===== config.mk =====
export PLATFORM = asap7
export DESIGN_NAME = fp32_div_iter
export DESIGN_NICKNAME = d
export VERILOG_FILES = /design/src/rtl/fp32_pkg.sv /design/src/rtl/fp32_div_special.sv /design/src/rtl/fp32_div_iter.sv
export SDC_FILE = /design/constraint.sdc
export NUM_CORES = 1
export LEC_CHECK = 0
export ABC_AREA = 1
export BUFFER_PORTS_ARGS = -buffer_cell BUFx3_ASAP7_75t_R
export CAP_MARGIN = 20
export CORE_ASPECT_RATIO = 0.6
export CORE_UTILIZATION = 40
export CORNER = TC
export CTS_CLUSTER_DIAMETER = 8
export DETAILED_ROUTE_END_ITERATION = 16
export GPL_TIMING_DRIVEN = 0
export HOLD_SLACK_MARGIN = 15.0
export PLACE_DENSITY_LB_ADDON = 0.12
export SETUP_SLACK_MARGIN = 50.0
export SYNTH_ARGS = -nofsm -noshare
export SYNTH_HDL_FRONTEND = slang
export SYNTH_SLANG_ARGS = --single-unit

===== constraint.sdc =====
# times in ps, capacitances in fF
create_clock -name clk -period 470 [get_ports clk]
set_input_delay 23.5 -clock clk [delete_from_list [all_inputs] [get_ports clk]]
set_output_delay 23.5 -clock clk [all_outputs]
set_load 2 [all_outputs]

===== src/rtl/fp32_pkg.sv =====
// Shared single-precision definitions for the FP execution cluster:
// field widths, canonical encodings and operand classification.
package fp32_pkg;

   localparam int EXP_W  = 8;
   localparam int FRAC_W = 23;
   localparam int BIAS   = 127;

   localparam logic [31:0] QNAN = 32'h7FC0_0000;
   localparam logic [31:0] PINF = 32'h7F80_0000;

   typedef enum logic [1:0] {
      ZERO   = 2'd0,
      NORMAL = 2'd1,
      INF    = 2'd2,
      NAN    = 2'd3
   } fp_class_e;

   typedef enum logic [1:0] {
      S_IDLE = 2'd0,
      S_DIV  = 2'd1,
      S_NORM = 2'd2,
      S_DONE = 2'd3
   } div_state_e;

   // Denormals are flushed to zero on input, so exp==0 always classifies as ZERO.
   function automatic fp_class_e fp_classify(input logic [31:0] x);
      fp_class_e c;
      if (x[30:23] == 8'h00) begin
         c = ZERO;
      end else if (x[30:23] == 8'hFF) begin
         if (x[22:0] == 23'd0) begin
            c = INF;
         end else begin
            c = NAN;
         end
      end else begin
         c = NORMAL;
      end
      return c;
   endfunction

endpackage


===== src/rtl/fp32_div_special.sv =====
// Special-operand resolution for the divider: decides from the operand
// classes whether the quotient is fixed without iterating, and what it is.
module fp32_div_special
   import fp32_pkg::*;
(
   input  logic [1:0]  cls_a_i,
   input  logic [1:0]  cls_b_i,
   input  logic        sign_i,
   output logic        is_special_o,
   output logic [31:0] result_o,
   output logic        dz_o
);

   fp_class_e ca_s;
   fp_class_e cb_s;

   assign ca_s = fp_class_e'(cls_a_i);
   assign cb_s = fp_class_e'(cls_b_i);

   // Priority: invalid operations first, then infinities, then zeros.
   always_comb begin
      is_special_o = 1'b1;
      result_o     = QNAN;
      dz_o         = 1'b0;
      if ((ca_s == NAN) || (cb_s == NAN) ||
          ((ca_s == ZERO) && (cb_s == ZERO)) ||
          ((ca_s == INF) && (cb_s == INF))) begin
         result_o = QNAN;
      end else if (ca_s == INF) begin
         result_o = {sign_i, PINF[30:0]};
      end else if (cb_s == ZERO) begin
         result_o = {sign_i, PINF[30:0]};
         dz_o     = 1'b1;
      end else if ((ca_s == ZERO) || (cb_s == INF)) begin
         result_o = {sign_i, 31'd0};
      end else begin
         is_special_o = 1'b0;
      end
   end

endmodule


===== src/rtl/fp32_div_iter.sv =====
// Iterative restoring FP32 divider: one quotient bit per cycle, truncating,
// single operation in flight with valid/ready on both sides and flush.
module fp32_div_iter
   import fp32_pkg::*;
#(
   parameter int TAG_W = 4
) (
   input  logic             clk,
   input  logic             rst_n,
   input  logic             flush,
   input  logic             in_valid,
   output logic             in_ready,
   input  logic [31:0]      in_a,
   input  logic [31:0]      in_b,
   input  logic [TAG_W-1:0] in_tag,
   output logic             out_valid,
   input  logic             out_ready,
   output logic [31:0]      out_result,
   output logic [TAG_W-1:0] out_tag,
   output logic             out_dz
);

   div_state_e        state_q, state_d;
   logic [4:0]        cnt_q, cnt_d;
   logic [24:0]       rem_q, rem_d;
   logic [23:0]       div_q, div_d;
   logic [24:0]       quo_q, quo_d;
   logic signed [9:0] exp_q, exp_d;
   logic              sign_q, sign_d;
   logic [TAG_W-1:0]  tag_q, tag_d;
   logic [31:0]       res_q, res_d;
   logic              dz_q, dz_d;

   logic              sp_is_s;
   logic [31:0]       sp_res_s;
   logic              sp_dz_s;
   logic [1:0]        cls_a_s;
   logic [1:0]        cls_b_s;
   logic              in_sign_s;
   logic [24:0]       sub_s;
   logic              ge_s;
   logic signed [9:0] exp_n_s;
   logic [22:0]       frac_n_s;

   assign cls_a_s   = fp_classify(in_a);
   assign cls_b_s   = fp_classify(in_b);
   assign in_sign_s = in_a[31] ^ in_b[31];

   fp32_div_special u_special (
      .cls_a_i      (cls_a_s),
      .cls_b_i      (cls_b_s),
      .sign_i       (in_sign_s),
      .is_special_o (sp_is_s),
      .result_o     (sp_res_s),
      .dz_o         (sp_dz_s)
   );

   assign sub_s = rem_q - {1'b0, div_q};
   assign ge_s  = (rem_q >= {1'b0, div_q});

   // Quotient is in [0.5, 2): a clear top bit means one extra left shift.
   always_comb begin
      exp_n_s  = exp_q;
      frac_n_s = quo_q[23:1];
      if (quo_q[24]) begin
         exp_n_s  = exp_q;
         frac_n_s = quo_q[23:1];
      end else begin
         exp_n_s  = exp_q - 10'sd1;
         frac_n_s = quo_q[22:0];
      end
   end

   // Next-state and datapath update; flush has the last word.
   always_comb begin
      state_d = state_q;
      cnt_d   = cnt_q;
      rem_d   = rem_q;
      div_d   = div_q;
      quo_d   = quo_q;
      exp_d   = exp_q;
      sign_d  = sign_q;
      tag_d   = tag_q;
      res_d   = res_q;
      dz_d    = dz_q;
      case (state_q)
         S_IDLE: begin
            if (in_valid) begin
               tag_d  = in_tag;
               sign_d = in_sign_s;
               if (sp_is_s) begin
                  res_d   = sp_res_s;
                  dz_d    = sp_dz_s;
                  state_d = S_DONE;
               end else begin
                  rem_d   = {2'b01, in_a[22:0]};
                  div_d   = {1'b1, in_b[22:0]};
                  quo_d   = 25'd0;
                  cnt_d   = 5'd24;
                  exp_d   = $signed({2'b00, in_a[30:23]}) - $signed({2'b00, in_b[30:23]})
                            + 10'sd127;
                  state_d = S_DIV;
               end
            end else begin
               state_d = S_IDLE;
            end
         end
         S_DIV: begin
            quo_d = {quo_q[23:0], ge_s};
            rem_d = ge_s ? {sub_s[23:0], 1'b0} : {rem_q[23:0], 1'b0};
            cnt_d = cnt_q - 5'd1;
            if (cnt_q == 5'd0) begin
               state_d = S_NORM;
            end else begin
               state_d = S_DIV;
            end
         end
         S_NORM: begin
            dz_d    = 1'b0;
            state_d = S_DONE;
            if (exp_n_s >= 10'sd255) begin
               res_d = {sign_q, PINF[30:0]};
            end else if (exp_n_s <= 10'sd0) begin
               res_d = {sign_q, 31'd0};
            end else begin
               res_d = {sign_q, exp_n_s[7:0], frac_n_s};
            end
         end
         S_DONE: begin
            if (out_ready) begin
               state_d = S_IDLE;
            end else begin
               state_d = S_DONE;
            end
         end
         default: begin
            state_d = S_IDLE;
         end
      endcase
      if (flush) begin
         state_d = S_IDLE;
      end else begin
         state_d = state_d;
      end
   end

   // State and datapath registers.
   always_ff @(posedge clk or negedge rst_n) begin
      if (!rst_n) begin
         state_q <= S_IDLE;
         cnt_q   <= 5'd0;
         rem_q   <= 25'd0;
         div_q   <= 24'd0;
         quo_q   <= 25'd0;
         exp_q   <= 10'sd0;
         sign_q  <= 1'b0;
         tag_q   <= {TAG_W{1'b0}};
         res_q   <= 32'd0;
         dz_q    <= 1'b0;
      end else begin
         state_q <= state_d;
         cnt_q   <= cnt_d;
         rem_q   <= rem_d;
         div_q   <= div_d;
         quo_q   <= quo_d;
         exp_q   <= exp_d;
         sign_q  <= sign_d;
         tag_q   <= tag_d;
         res_q   <= res_d;
         dz_q    <= dz_d;
      end
   end

   assign in_ready   = (state_q == S_IDLE);
   assign out_valid  = (state_q == S_DONE);
   assign out_result = res_q;
   assign out_tag    = tag_q;
   assign out_dz     = dz_q;

endmodule


; ---- Yosys cells after proc, flatten, opt, wreduce, memory -nomap -nowiden
; Index checks and enable logic that the tools add are counted.
[totals]
register_bits = 129
inputBits = 73
out_inout_bits = 39
elab_cells = 95
[op_classes]
addsub = 5
magnitude_cmp = 3
n_eq_ne = 12
mux = 43
bitwise = 2
reduce_logical = 20
[ops]
columns = operator, n
row1 = $mux 32, 6
row2 = $mux 25, 5
row3 = $pmux 25 s2, 2
row4 = $pmux 32 s2, 1
row5 = $mux 31, 2
row6 = $logic_not 23->1, 2
row7 = $ge 25x24->1, 1
row8 = $sub 24x24->24, 1
row9 = $mux 23, 1
row10 = $mux 2, 9
row11 = $eq 8x8->1 const B, 2
row12 = $logic_not 8->1, 2
row13 = $eq 2x2->1 const B, 6
row14 = $mux 1, 11
row15 = $add 9x8->10 const B, 1
row16 = $ge 10x9->1 const B, 1
row17 = $le 10x1->1 const B, 1
row18 = $mux 10, 1
row19 = $mux 5, 2
row20 = $pmux 5 s2, 1
row21 = $sub 10x2->10 const B, 1
row22 = $reduce_and 3->1, 3
row23 = $sub 8x8->9, 1
row24 = $pmux 2 s4, 1
row25 = 13 further kinds, 21

; ---- Depth between registers and ports, before layout
; Gate-level depths: netlist (run 1).
[depth]
word_depth = 14
ltp_mapped = 15
mapped_depth_nobuf = 15

; ---- Cells and area by module
; A second synthesis (run 1) with hierarchy kept.
[unflattened]
cells_unflattened = 1248
area_unflattened_um2 = 154.475
[by_module_without_submodules]
columns = module, instances, cells_per_inst, area_each_um2, seq_area_each_um2
row1 = fp32_div_iter, 1, 1203, 150.918, 48.901
row2 = fp32_div_special, 1, 45, 3.558, 0.000

; ---- Worst setup path after synthesis (run 1)
; OpenSTA, ideal clock, no wires.
[synth_path]
path_kind = input-to-reg
from = input port in_a[23]
to = register exp_q[8]
setup_time_ps = 24.8
arrival_time_ps = 345.8
required_ps = 445.2
slack_ps = 99.4
stages = 12
n_path_buf = 0
cell_sequence = INVx1 -> NAND2x1 -> NAND2x1 -> NAND2x1 -> MAJx2 -> FAx1 -> INVx1 -> FAx1 -> NAND3x1 -> OAI21x1 -> OR2x2 -> AOI21x1
[synth_between]
elab_chain_cells = 11
word_cells_on_any_way = 21
cone_classes = add/sub (2) / eq/ne (3) / mux (6) / bitwise (1) / reduce/logical (9)
[synth_lines]
columns = element, line_no
row1 = "start, declared", fp32_div_iter.sv:13  ; input logic [31:0] in_a,
row2 = branches (longest 11 deep; another with $add 9x8->10), --
row3 = "end signal, assigned", fp32_div_iter.sv:166  ; exp_q <= exp_d;
row4 = "end, declared", fp32_div_iter.sv:28  ; logic signed [9:0] exp_q, exp_d;
; Parallel ways; which one is timed is not known.
; A chain may end at the register's enable or synchronous reset.

; ---- Final worst setup path (run 1)
[layout_path]
from = register div_q[10]
to = register rem_q[18]
[layout_between]
elab_chain_cells = 3
word_cells_on_any_way = 4
cone_classes = add/sub (1) / order compare (1) / mux (2)
[layout_lines]
columns = element, line_no
row1 = "start, declared", fp32_div_iter.sv:26  ; logic [23:0] div_q, div_d;
row2 = "start signal, assigned", fp32_div_iter.sv:164  ; div_q <= div_d;
row3 = $sub 24x24->24 / $ge 25x24->1 (equally long branches), "fp32_div_iter.sv:58, fp32_div_iter.sv:59"
row4 = $mux 25 *, fp32_div_iter.sv:110  ; rem_d = ge_s ? {sub_s[23:0], 1'b0} : {rem_q[23:0], 1'b0};
row5 = $pmux 25 s2 *, fp32_div_iter.sv:86  ; case (state_q)
row6 = "end signal, assigned", fp32_div_iter.sv:163  ; rem_q <= rem_d;
row7 = "end, declared", fp32_div_iter.sv:25  ; logic [24:0] rem_q, rem_d;
; Every way passes the cells marked *; elsewhere a longest branch is shown, timed or not.

==> results.ini, run 1 <==
[outcome]
status = finished, final reports clean

[cts]
cts_tree = built
ctsResizeCount = 0
clkLatencyLatePin_ps = 84
cts_max_level = 4
clkTransAtPathRegs_ps = 16
root_buffer = BUFx8
cts_made_buffers = 17
clock_path_buffers = 2
clkSinkCount = 129
cts_setup_buffers = 0

[floorplan]
start_util_pct = 40.4
die_w_um = 26.9
rows = 55
core_area_um2 = 370
die_y_um = 17.0
fp.dieArea_um2 = 457
io_pins = 112

[sta]
worst_pin_slew_ps = 175
fin_crit_ps = 394
fin_crit_sh_pct = 83.8
finalSetupViolCount = 0
tns_ps = 0
fin_skew_ps = 11.8
rsz0062_at_grt = no
slew_headroom_pct = 45.4
max_freq_mhz = 2540
hold_viol = 0
slew_viol_final = 0

[critical_path]
worstPathRequired_ps = 527
crit_fanout = 10
startpoint_type = flop
startpoint = div_q[10]
r2r-end = rem_q[18]
endpoint = rem_q[18]
endpoint_kind = flop
worstReg2RegStart = div_q[10]
worst-setup-path-type = flop to flop
reg2reg_slack_ps = 76
worstPathArrival_ps = 451
reg2regPathDepth = 11

[layout]
final_cells = 1749
multiInputGateArea_um2 = 88.6
finalInstanceArea_um2 = 191
syn_to_final_growth_pct = 27.9
nNetsFinal = 1702
fillers = 2045
seq_area_um2 = 48.9
layout-drive-gt1-share_pct = 34.1
antenna-diode-count = 0

[route]
drt_iter0_drc = 134
ant_nets = 0
wl_um = 3530
vias = 11600
drc = 0
drtPass1Iterations = 4
wl_per_cell_um = 2.02
avgViaCountPerCell = 6.64

[global_routing]
grt_max_degree = 36
grt_usage_pct = 9.61
grt_overflow = 0
first_global_vias = 10600
grt_pass1_wl_um = 5520

[synth]
synth_top_flop_cell = DFFASRHQNx1
syn_area_um2 = 149
ys_types = 39
syn-instance-count = 1170
avgSynthCellArea_um2 = 0.128
postSynth.asyncResetShare_pct = 100
yosys_warnings = 1
seq_area_frac_synth_pct = 32.8
ys_seq_elements = 129

[place]
placedCellCount = 1522
gp_congestion = 0.561
hpwl_um = 2760
portBuffers = 111
dpl_cell_area_um2 = 169

[pwr]
max-vdd-ir-drop_v = 0.00532
p_leak_uw = 0.138
powerDensity_mw_per_mm2 = 10800

[run]
drv_cap = 0

[worst_hold_path]
hold_path_class = primary input to asynchronous set/reset pin

-- Yosys cell counts (5+ instances only) --
cell / n / share of area (%)
NOR2x1: 174 / 10
INVx1: 155 / 4.5
AND4x1: 7 / 0.48
XOR2x2: 38 / 4.1
OA21x2: 8 / 0.55
OR2x2: 6 / 0.35
AND2x2: 78 / 4.6
BUFx2: 31 / 1.5
BUFx12f: 5 / 0.88
OAI21x1: 127 / 9.9
DFFASRHQNx1: 129 / 33
NAND2x2: 5 / 0.49
XNOR2x2: 23 / 2.5
NAND3x1: 10 / 1.1
NAND2x1: 118 / 6.9
OR3x1: 29 / 1.7
AND3x1: 6 / 0.35
BUFx3: 8 / 0.47
AO21x1: 50 / 2.9
OAI22x1: 28 / 2.7
AOI21x1: 103 / 8.0
-- area by class of cell --
cell class | count | area share (%)
inverters | 160 | 3.72
plain buffers | 47 | 2.45
clock buffers | 19 | 2.99
multi-input cells | 833 | 46.4
clock inverters | 13 | 1.20
repair buffers | 309 | 13.0
tie cells | 129 | 2.95
flip-flops and latches | 129 | 25.6
well taps | 110 | 1.68
-- power breakdown --
group          internal [µW]  switching [µW]  leakage (µW)  total [µW]
clock network            277             185        0.0109         462
logic                    488             655         0.106        1140
registers                380            74.6        0.0217         455
-- how the worst min path moves through the flow --
| stage | endpoint | startpoint | slack [ps] |
|---|---|---|---|
| 6_report | rem_q[15] | rst_n | 15 |
| 5_1_grt | div_q[13] | in_b[13] | 17 |
| 4_1_cts | rem_q[6] | in_a[6] | 15 |
| 3_5_place_dp | state_q[0] | flush | 37 |
| 3_3_place_gp | state_q[0] | flush | 37 |
| 2_1_floorplan | cnt_q[0] | rst_n | 2 |
-- cell usage in the layout (no fill, tap or decap), types with 23 or more instances in the layout --
master,n
AND2x2,78
OAI22x1,28
NOR2x1,174
OR3x1,29
INVx1,155
AOI21x1,103
BUFx2,226
OAI21x1,127
BUFx3,118
DFFASRHQNx1,129
AO21x1,50
NAND2x1,118
TIEHIx1,129
XOR2x2,38
XNOR2x2,23
-- metal layers --
layer / wire [µm] / track usage [%] / up-vias
M2: 1710 / 26.2 / 6518
M5: 96 / 2.33 / 0
M4: 250 / 2.54 / 100
M3: 1470 / 16.3 / 481
M7: 0 / 0 / -
M6: 0 / 0 / 0
M1: - / - / 4511
-- logic make-up after synthesis --
group	Yosys count	share of synthesized area, %
AND/OR/NAND/NOR	444	27.3
other	1	0.0293
XOR/XNOR	63	6.79
buffers and inverters	207	7.89
flip-flops	129	32.8
AO/OA/AOI/OAI	322	24.8
adder cells (fa/ha/maj)	4	0.498
-- what timing repair did --
item / CTS / global route
hold endpoints to repair: 124 / 0
hold buffers: 195 / 0
endpoints found under the setup margin: 0 / 0
-- per-stage QoR --
step	util (%)	hold slack, ps	power [µW]	setup WS, ps
after floorplan	-	2.34	1370	99.4
after global placement	45.4	36.8	1550	44.4
after detailed placement	45.7	36.8	1560	41.1
after CTS	51.7	15.1	2070	78.7
after global routing	51.7	16.6	2140	63.6
final	51.7	15.5	2060	76.0
-- state kept, by name, summed over array words and instances (netlist names) --
| signal | count |
|---|---|
| state_q | 2 |
| div_q | 24 |
| out_result | 32 |
| exp_q | 10 |
| out_dz | 1 |
| quo_q | 25 |
| sign_q | 1 |
| cnt_q | 5 |
| rem_q | 25 |
| out_tag | 4 |
-- critical path, cell delays in order, from the launching register on --
cell and delay, ps:
DFFASRHQNx1 81, XNOR2x2 53, NAND2x1 29, NOR2x1 28
AND2x4 28, NAND2x1 17, NOR2x1 27, NOR2x2 21
BUFx12f 24, BUFx12f 22, OAI21x1 13, AOI21x1 13
No activity file was read; power rests on OpenSTA's default activity.
==> inputs of run 2 (changes only) <==
Clock period 470 ps to 400 ps, I/O delays scaled along.
==> run 2 against run 1 <==
  * Critical path depth increased by 1
  * Setup slack got worse by 26 ps
  * Flip-flop and latch count unchanged
==> results.ini, run 2 (synthesized netlist as in run 1, its figures left out) <==
[outcome]
status = finished, final reports clean  ; unchanged

[sta]
slew_viol_final = 0  ; unchanged
fin_crit_sh_pct = 87.5  ; was 83.8%
finalSetupViolCount = 0  ; unchanged
fin_skew_ps = 7.05  ; was 11.8 ps
slew_headroom_pct = 56.9  ; was 45.4%
rsz0062_at_grt = yes  ; was no
fin_crit_ps = 350  ; was 394 ps
hold_viol = 0  ; unchanged
tns_ps = 0  ; unchanged
worst_pin_slew_ps = 138  ; was 175 ps
max_freq_mhz = 2860  ; was 2540 MHz

[cts]
cts_tree = built  ; unchanged
cts_max_level = 4  ; unchanged
root_buffer = BUFx8  ; unchanged
clkSinkCount = 129  ; unchanged
clkLatencyLatePin_ps = 80  ; was 84 ps
clock_path_buffers = 2  ; unchanged
clkTransAtPathRegs_ps = 13  ; was 16 ps
cts_made_buffers = 17  ; unchanged

[critical_path]
max_stage_delay_ps = 79  ; was 81 ps
crit_family = compound AO/OA/AOI/OAI gates  ; was simple AND/OR/NAND/NOR gates
reg2reg_slack_ps = 50  ; was 76 ps
endpoint_kind = flop  ; unchanged
worstReg2RegStart = div_q[3]  ; was div_q[10]
reg2regPathDepth = 12  ; was 11
r2r-end = rem_q[5]  ; was rem_q[18]
path_cells = XOR2x2 > NOR2x2 > INVx2 > OAI21x1 > AOI21x1 > BUFx3 > OAI21x1 > BUFx6f > BUFx12f > AOI21x1 > OAI21x1 > AOI21x1  ; was XNOR2x2 > NAND2x1 > NOR2x1 > AND2x4 > NAND2x1 > NOR2x1 > NOR2x2 > BUFx12f > BUFx12f > OAI21x1 > AOI21x1
startpoint_type = flop  ; unchanged
worst-setup-path-type = flop to flop  ; unchanged
startpoint = div_q[3]  ; was div_q[10]
crit_fanout = 10  ; unchanged
worstPathRequired_ps = 458  ; was 527 ps
critPathSlowestCell = DFFASRHQNx1  ; unchanged
worst-path-stages = 12  ; was 11
endpoint = rem_q[5]  ; was rem_q[18]
worstPathArrival_ps = 408  ; was 451 ps
path_buf_inv = 4  ; was 2

[pwr]
p_leak_uw = 0.156  ; was 0.138 µW
max-vdd-ir-drop_v = 0.00555  ; was 0.00532 V
powerDensity_mw_per_mm2 = 12900  ; was 10800 mW/mm²

[route]
m4_length_um = 317  ; was 250 µm
drt_iter0_drc = 298  ; was 134
wl_per_cell_um = 1.98  ; was 2.02 µm
vias = 12300  ; was 11600
drt-m2-wl_um = 1740  ; was 1710 µm
wl_m3_um = 1610  ; was 1470 µm
drtPass1Iterations = 4  ; unchanged
ant_nets = 0  ; unchanged
drc = 0  ; unchanged
wl_um = 3760  ; was 3530 µm
avgViaCountPerCell = 6.48  ; was 6.64

[global_routing]
grt_usage_pct = 9.94  ; was 9.61%
grt_pass1_wl_um = 5720  ; was 5520 µm
grt_max_degree = 39  ; was 36
grt_overflow = 0  ; unchanged
first_global_vias = 11100  ; was 10600

[place]
portBuffers = 111  ; unchanged
hpwl_um = 2790  ; was 2760 µm
gp_congestion = 0.564  ; was 0.561
dpl_cell_area_um2 = 169  ; about the same

[layout]
largest_reg_flops = 32  ; unchanged
nNetsFinal = 1848  ; was 1702
finalInstanceArea_um2 = 205  ; was 191 µm²
fillers = 2087  ; was 2045
mostFrequentLayoutCells = BUFx2 (250), BUFx3 (235), NOR2x1 (167)  ; was BUFx2 (226), NOR2x1 (174), INVx1 (155)
syn_to_final_growth_pct = 37.0  ; was 27.9%
layout-drive-gt1-share_pct = 41.1  ; was 34.1%
final_common_cell = BUFx2  ; unchanged
antenna-diode-count = 0  ; unchanged

[floorplan]
fp.dieArea_um2 = 457  ; unchanged
die_y_um = 17.0  ; unchanged
die_w_um = 26.9  ; unchanged
core_area_um2 = 370  ; unchanged
start_util_pct = 40.4  ; unchanged
rows = 55  ; unchanged
io_pins = 112  ; unchanged

[worst_hold_path]
hold_path_class = primary input to flop  ; was primary input to asynchronous set/reset pin
holdPathStages = 6

[run]
drv_cap = 0  ; unchanged

## run 2: worst min path at each step
stage / end / from / slack, ps
detailed placement: state_q[0] / flush / 33
global route: rem_q[13] / in_a[13] / 16
global placement: state_q[0] / flush / 33
CTS: out_dz / in_b[26] / 15
floorplan: cnt_q[0] / rst_n / -1
finish: rem_q[13] / in_a[13] / 18
## run 2: layout make-up
class,instances,area (µm²),area share [%]
Tap cell,110,3.21,1.57
Inverter,160,7.39,3.61
Timing Repair Buffer,455,37.7,18.5
Clock inverter,13,1.66,0.812
Clock buffer,19,5.69,2.78
Tie cell,129,5.64,2.76
Buffer,47,4.81,2.35
Multi-Input combinational cell,833,89.5,43.8
Sequential cell,129,48.9,23.9
## run 2: per-layer routing
metal  up-vias  GRT usage, %  part of all wire [%]
M4         108          2.18                   8.4
M1        4801             -                     -
M3         607          17.4                    43
M2        6772          27.1                    46
M7           -             0                     0
M6           0             0                     0
M5           0          2.19                   2.6
## run 2: per-stage QoR
stage | std cells | hold slack [ps] | util (%) | setup WS [ps] | total power, µW
after floorplan | 1298 | -1.16 | - | 41.8 | 1610
after global placement | 1519 | 33.3 | 45.5 | -21.0 | 1820
after detailed placement | 1522 | 33.4 | 45.8 | -24.6 | 1830
after CTS | 1831 | 15.0 | 53.5 | 49.1 | 2490
after global routing | 1895 | 16.1 | 55.3 | 38.2 | 2740
final | 1895 | 18.3 | 55.3 | 50.2 | 2640
## run 2: repair_timing
action                                  4_1_cts  5_1_grt
endpoints found under the hold margin       127        2
hold buffers                                220        2
setup buffers                                57       59
gates cloned                                  0        3
pin swaps                                    18       26
endpoints found under the setup margin       43       55
resized for setup                             6       30
## run 2: worst min-delay path, delay by kind of cell
family,cells,cell delay (ps)
buffers and inverters,4,69
AO/OA/AOI/OAI,2,19
## run 2: report_power, final
part / internal [µW] / switching, µW / total, µW
combinational: 743 / 853 / 1600
clock: 318 / 207 / 525
sequential: 447 / 72.8 / 520
total: 1510 / 1130 / 2640
==> inputs of run 3 (changes only) <==
Settings changed: GPL_TIMING_DRIVEN 0 to not set.
==> run 3 against run 2 <==
  * Critical path depth unchanged
  * Flip-flop and latch count unchanged
  * Maximum frequency up 0.40%
  * Final cell count down 0.69%
  * Register-to-register slack about the same
  * Clock-buffer cell count down 2
  * Combinational power about the same
  * Wire length down 1.4%
  * Total power about the same
  * Hold slack worse by 1.4 ps
  * Non-clock buffer count down 16
  * Sequential power about the same
  * Critical endpoint is now out_result[16]
==> results.ini, run 3 (synthesized netlist as in run 1, its figures left out) <==
[outcome]
status = finished, final reports clean  ; unchanged

[route]
wl_um = 3710  ; was 3760 µm
drt-m2-wl_um = 1670  ; was 1740 µm
wl_m3_um = 1600  ; was 1610 µm
drt_iter0_drc = 229  ; was 298
vias = 12300  ; about the same
highest_layer = M5  ; unchanged
wl_per_cell_um = 1.97  ; was 1.98 µm
drtPass1Iterations = 4  ; unchanged
m4_length_um = 346  ; was 317 µm
avgViaCountPerCell = 6.53  ; was 6.48
drc = 0  ; unchanged
ant_nets = 0  ; unchanged

[cts]
clkSinkCount = 129  ; unchanged
cts_made_buffers = 17  ; unchanged
cts_max_level = 4  ; unchanged
clock_path_buffers = 2  ; unchanged
clkLatencyLatePin_ps = 82  ; was 80 ps
clkTransAtPathRegs_ps = 14  ; was 13 ps
root_buffer = BUFx8  ; unchanged
cts_tree = built  ; unchanged

[sta]
slew_headroom_pct = 17.0  ; was 56.9%
finalSetupViolCount = 0  ; unchanged
rsz0062_at_grt = yes  ; unchanged
max_freq_mhz = 2870  ; was 2860 MHz
hold_viol = 0  ; unchanged
fin_skew_ps = 8.94  ; was 7.05 ps
slew_viol_final = 0  ; unchanged
worst_pin_slew_ps = 266  ; was 138 ps
fin_crit_ps = 348  ; was 350 ps
tns_ps = 0  ; unchanged
fin_crit_sh_pct = 87.1  ; was 87.5%

[critical_path]
critPathSlowestCell = DFFASRHQNx1  ; unchanged
startpoint_type = flop  ; unchanged
crit_path_frequent_cell = NOR2x2
endpoint_kind = flop  ; unchanged
worstPathArrival_ps = 419  ; was 408 ps
worstPathRequired_ps = 470  ; was 458 ps
max_stage_delay_ps = 69  ; was 79 ps
path_cells = NAND2x1 > NOR2x2 > NAND3x2 > NOR2x2 > NAND2x2 > XOR2x1 > NAND2x1 > OAI21x1 > NOR2x2 > BUFx3 > INVx6 > OAI21x1  ; was XOR2x2 > NOR2x2 > INVx2 > OAI21x1 > AOI21x1 > BUFx3 > OAI21x1 > BUFx6f > BUFx12f > AOI21x1 > OAI21x1 > AOI21x1
crit_family = simple AND/OR/NAND/NOR gates  ; was compound AO/OA/AOI/OAI gates
path_buf_inv = 2  ; was 4
worst-setup-path-type = flop to flop  ; unchanged
crit_fanout = 6  ; was 10

[floorplan]
io_pins = 112  ; unchanged
rows = 55  ; unchanged
die_y_um = 17.0  ; unchanged
start_util_pct = 40.4  ; unchanged
fp.dieArea_um2 = 457  ; unchanged
core_area_um2 = 370  ; unchanged
die_w_um = 26.9  ; unchanged

[layout]
multiInputGateArea_um2 = 89.7  ; was 89.5 µm²
syn_to_final_growth_pct = 36.3  ; was 37.0%
final_cells = 1882  ; was 1895
seq_area_um2 = 48.9  ; unchanged
mostFrequentLayoutCells = BUFx3 (244), BUFx2 (224), NOR2x1 (165)  ; was BUFx2 (250), BUFx3 (235), NOR2x1 (167)
final_common_cell = BUFx3  ; was BUFx2
largest_reg_flops = 32  ; unchanged
fillers = 2017  ; was 2087
layout-drive-gt1-share_pct = 41.1  ; about the same
antenna-diode-count = 0  ; unchanged
nNetsFinal = 1835  ; was 1848

[place]
placedCellCount = 1501  ; was 1522
portBuffers = 111  ; unchanged
hpwl_um = 2570  ; was 2790 µm
gp_congestion = 0.564  ; about the same

[pwr]
max-vdd-ir-drop_v = 0.00531  ; was 0.00555 V
powerDensity_mw_per_mm2 = 13000  ; was 12900 mW/mm²
p_leak_uw = 0.153  ; was 0.156 µW

[global_routing]
grt_overflow = 0  ; unchanged
grt_pass1_wl_um = 5590  ; was 5720 µm
first_global_vias = 11000  ; was 11100
grt_max_degree = 82  ; was 39
grt_usage_pct = 9.60  ; was 9.94%

[run]
drv_cap = 0  ; unchanged

[worst_hold_path]
hold_path_class = primary input to flop  ; unchanged

run 3: cell types whose count changed in the layout (fill, tap and decap cells not counted), sizes merged:
cell | before | now
CKINVDC | 2 | 4
INV | 171 | 174
BUF | 521 | 503
run 3: routing by layer:
metal	up-vias	GRT usage [%]
M7	-	0
M3	624	16.7
M1	4778	-
M6	0	0
M5	0	1.95
M2	6776	25.7
M4	115	2.89
run 3: area by class of cell:
type | count | share of cell area [%]
Multi-Input combinational cell | 833 | 44.1
Sequential cell | 129 | 24.0
Timing Repair Buffer | 486 | 19.9
Inverter | 160 | 3.69
Tie cell | 129 | 2.77
Clock buffer | 17 | 2.61
Tap cell | 110 | 1.58
Clock inverter | 15 | 1.28
Timing Repair inverter | 3 | 0.122
run 3: worst paths after layout:
check | start | end | slack [ps] | depth (start not counted)
max | exp_q[2] | out_result[16] | 52 | 12
max reg2reg | exp_q[2] | out_result[16] | 52 | 12
min | in_a[23] | exp_q[0] | 17 | 6
min reg2reg | quo_q[8] | quo_q[9] | 61 | 1
max in group asynchronous | rst_n | exp_q[5] | 263 | 6
min in group asynchronous | rst_n | rem_q[18] | 24 | 6
run 3: what timing repair did:
| action | in CTS | in global routing |
|---|---|---|
| pin swaps | 6 | 35 |
| gates cloned | 0 | 8 |
| resized for setup | 3 | 47 |
| endpoints found under the setup margin | 53 | 53 |
| setup buffers | 49 | 68 |
| hold endpoints to repair | 110 | 7 |
| hold buffers | 222 | 2 |
run 3: power by group:
group | switching [µW] | internal, µW
registers | 76.6 | 447
logic | 853 | 729
clock network | 229 | 310
run 3: through the flow:
stage	instance area [µm²]	hold slack (ps)	power [µW]	util [%]	worst slack, ps
finish	204	16.9	2640	55.1	51.6
CTS	195	15.1	2440	52.8	50.6
detailed placement	167	33.3	1780	45.1	16.2
floorplan	155	-1.16	1610	-	41.8
global placement	167	33.3	1780	45.1	21.0
global route	204	15.0	2740	55.1	36.4
run 3: tightest hold or removal path, stage by stage:
cell and delay, ps:
BUFx3 17, INVx5 7, OR2x2 23, NAND2x1 16
OR3x1 20, OAI21x1 7
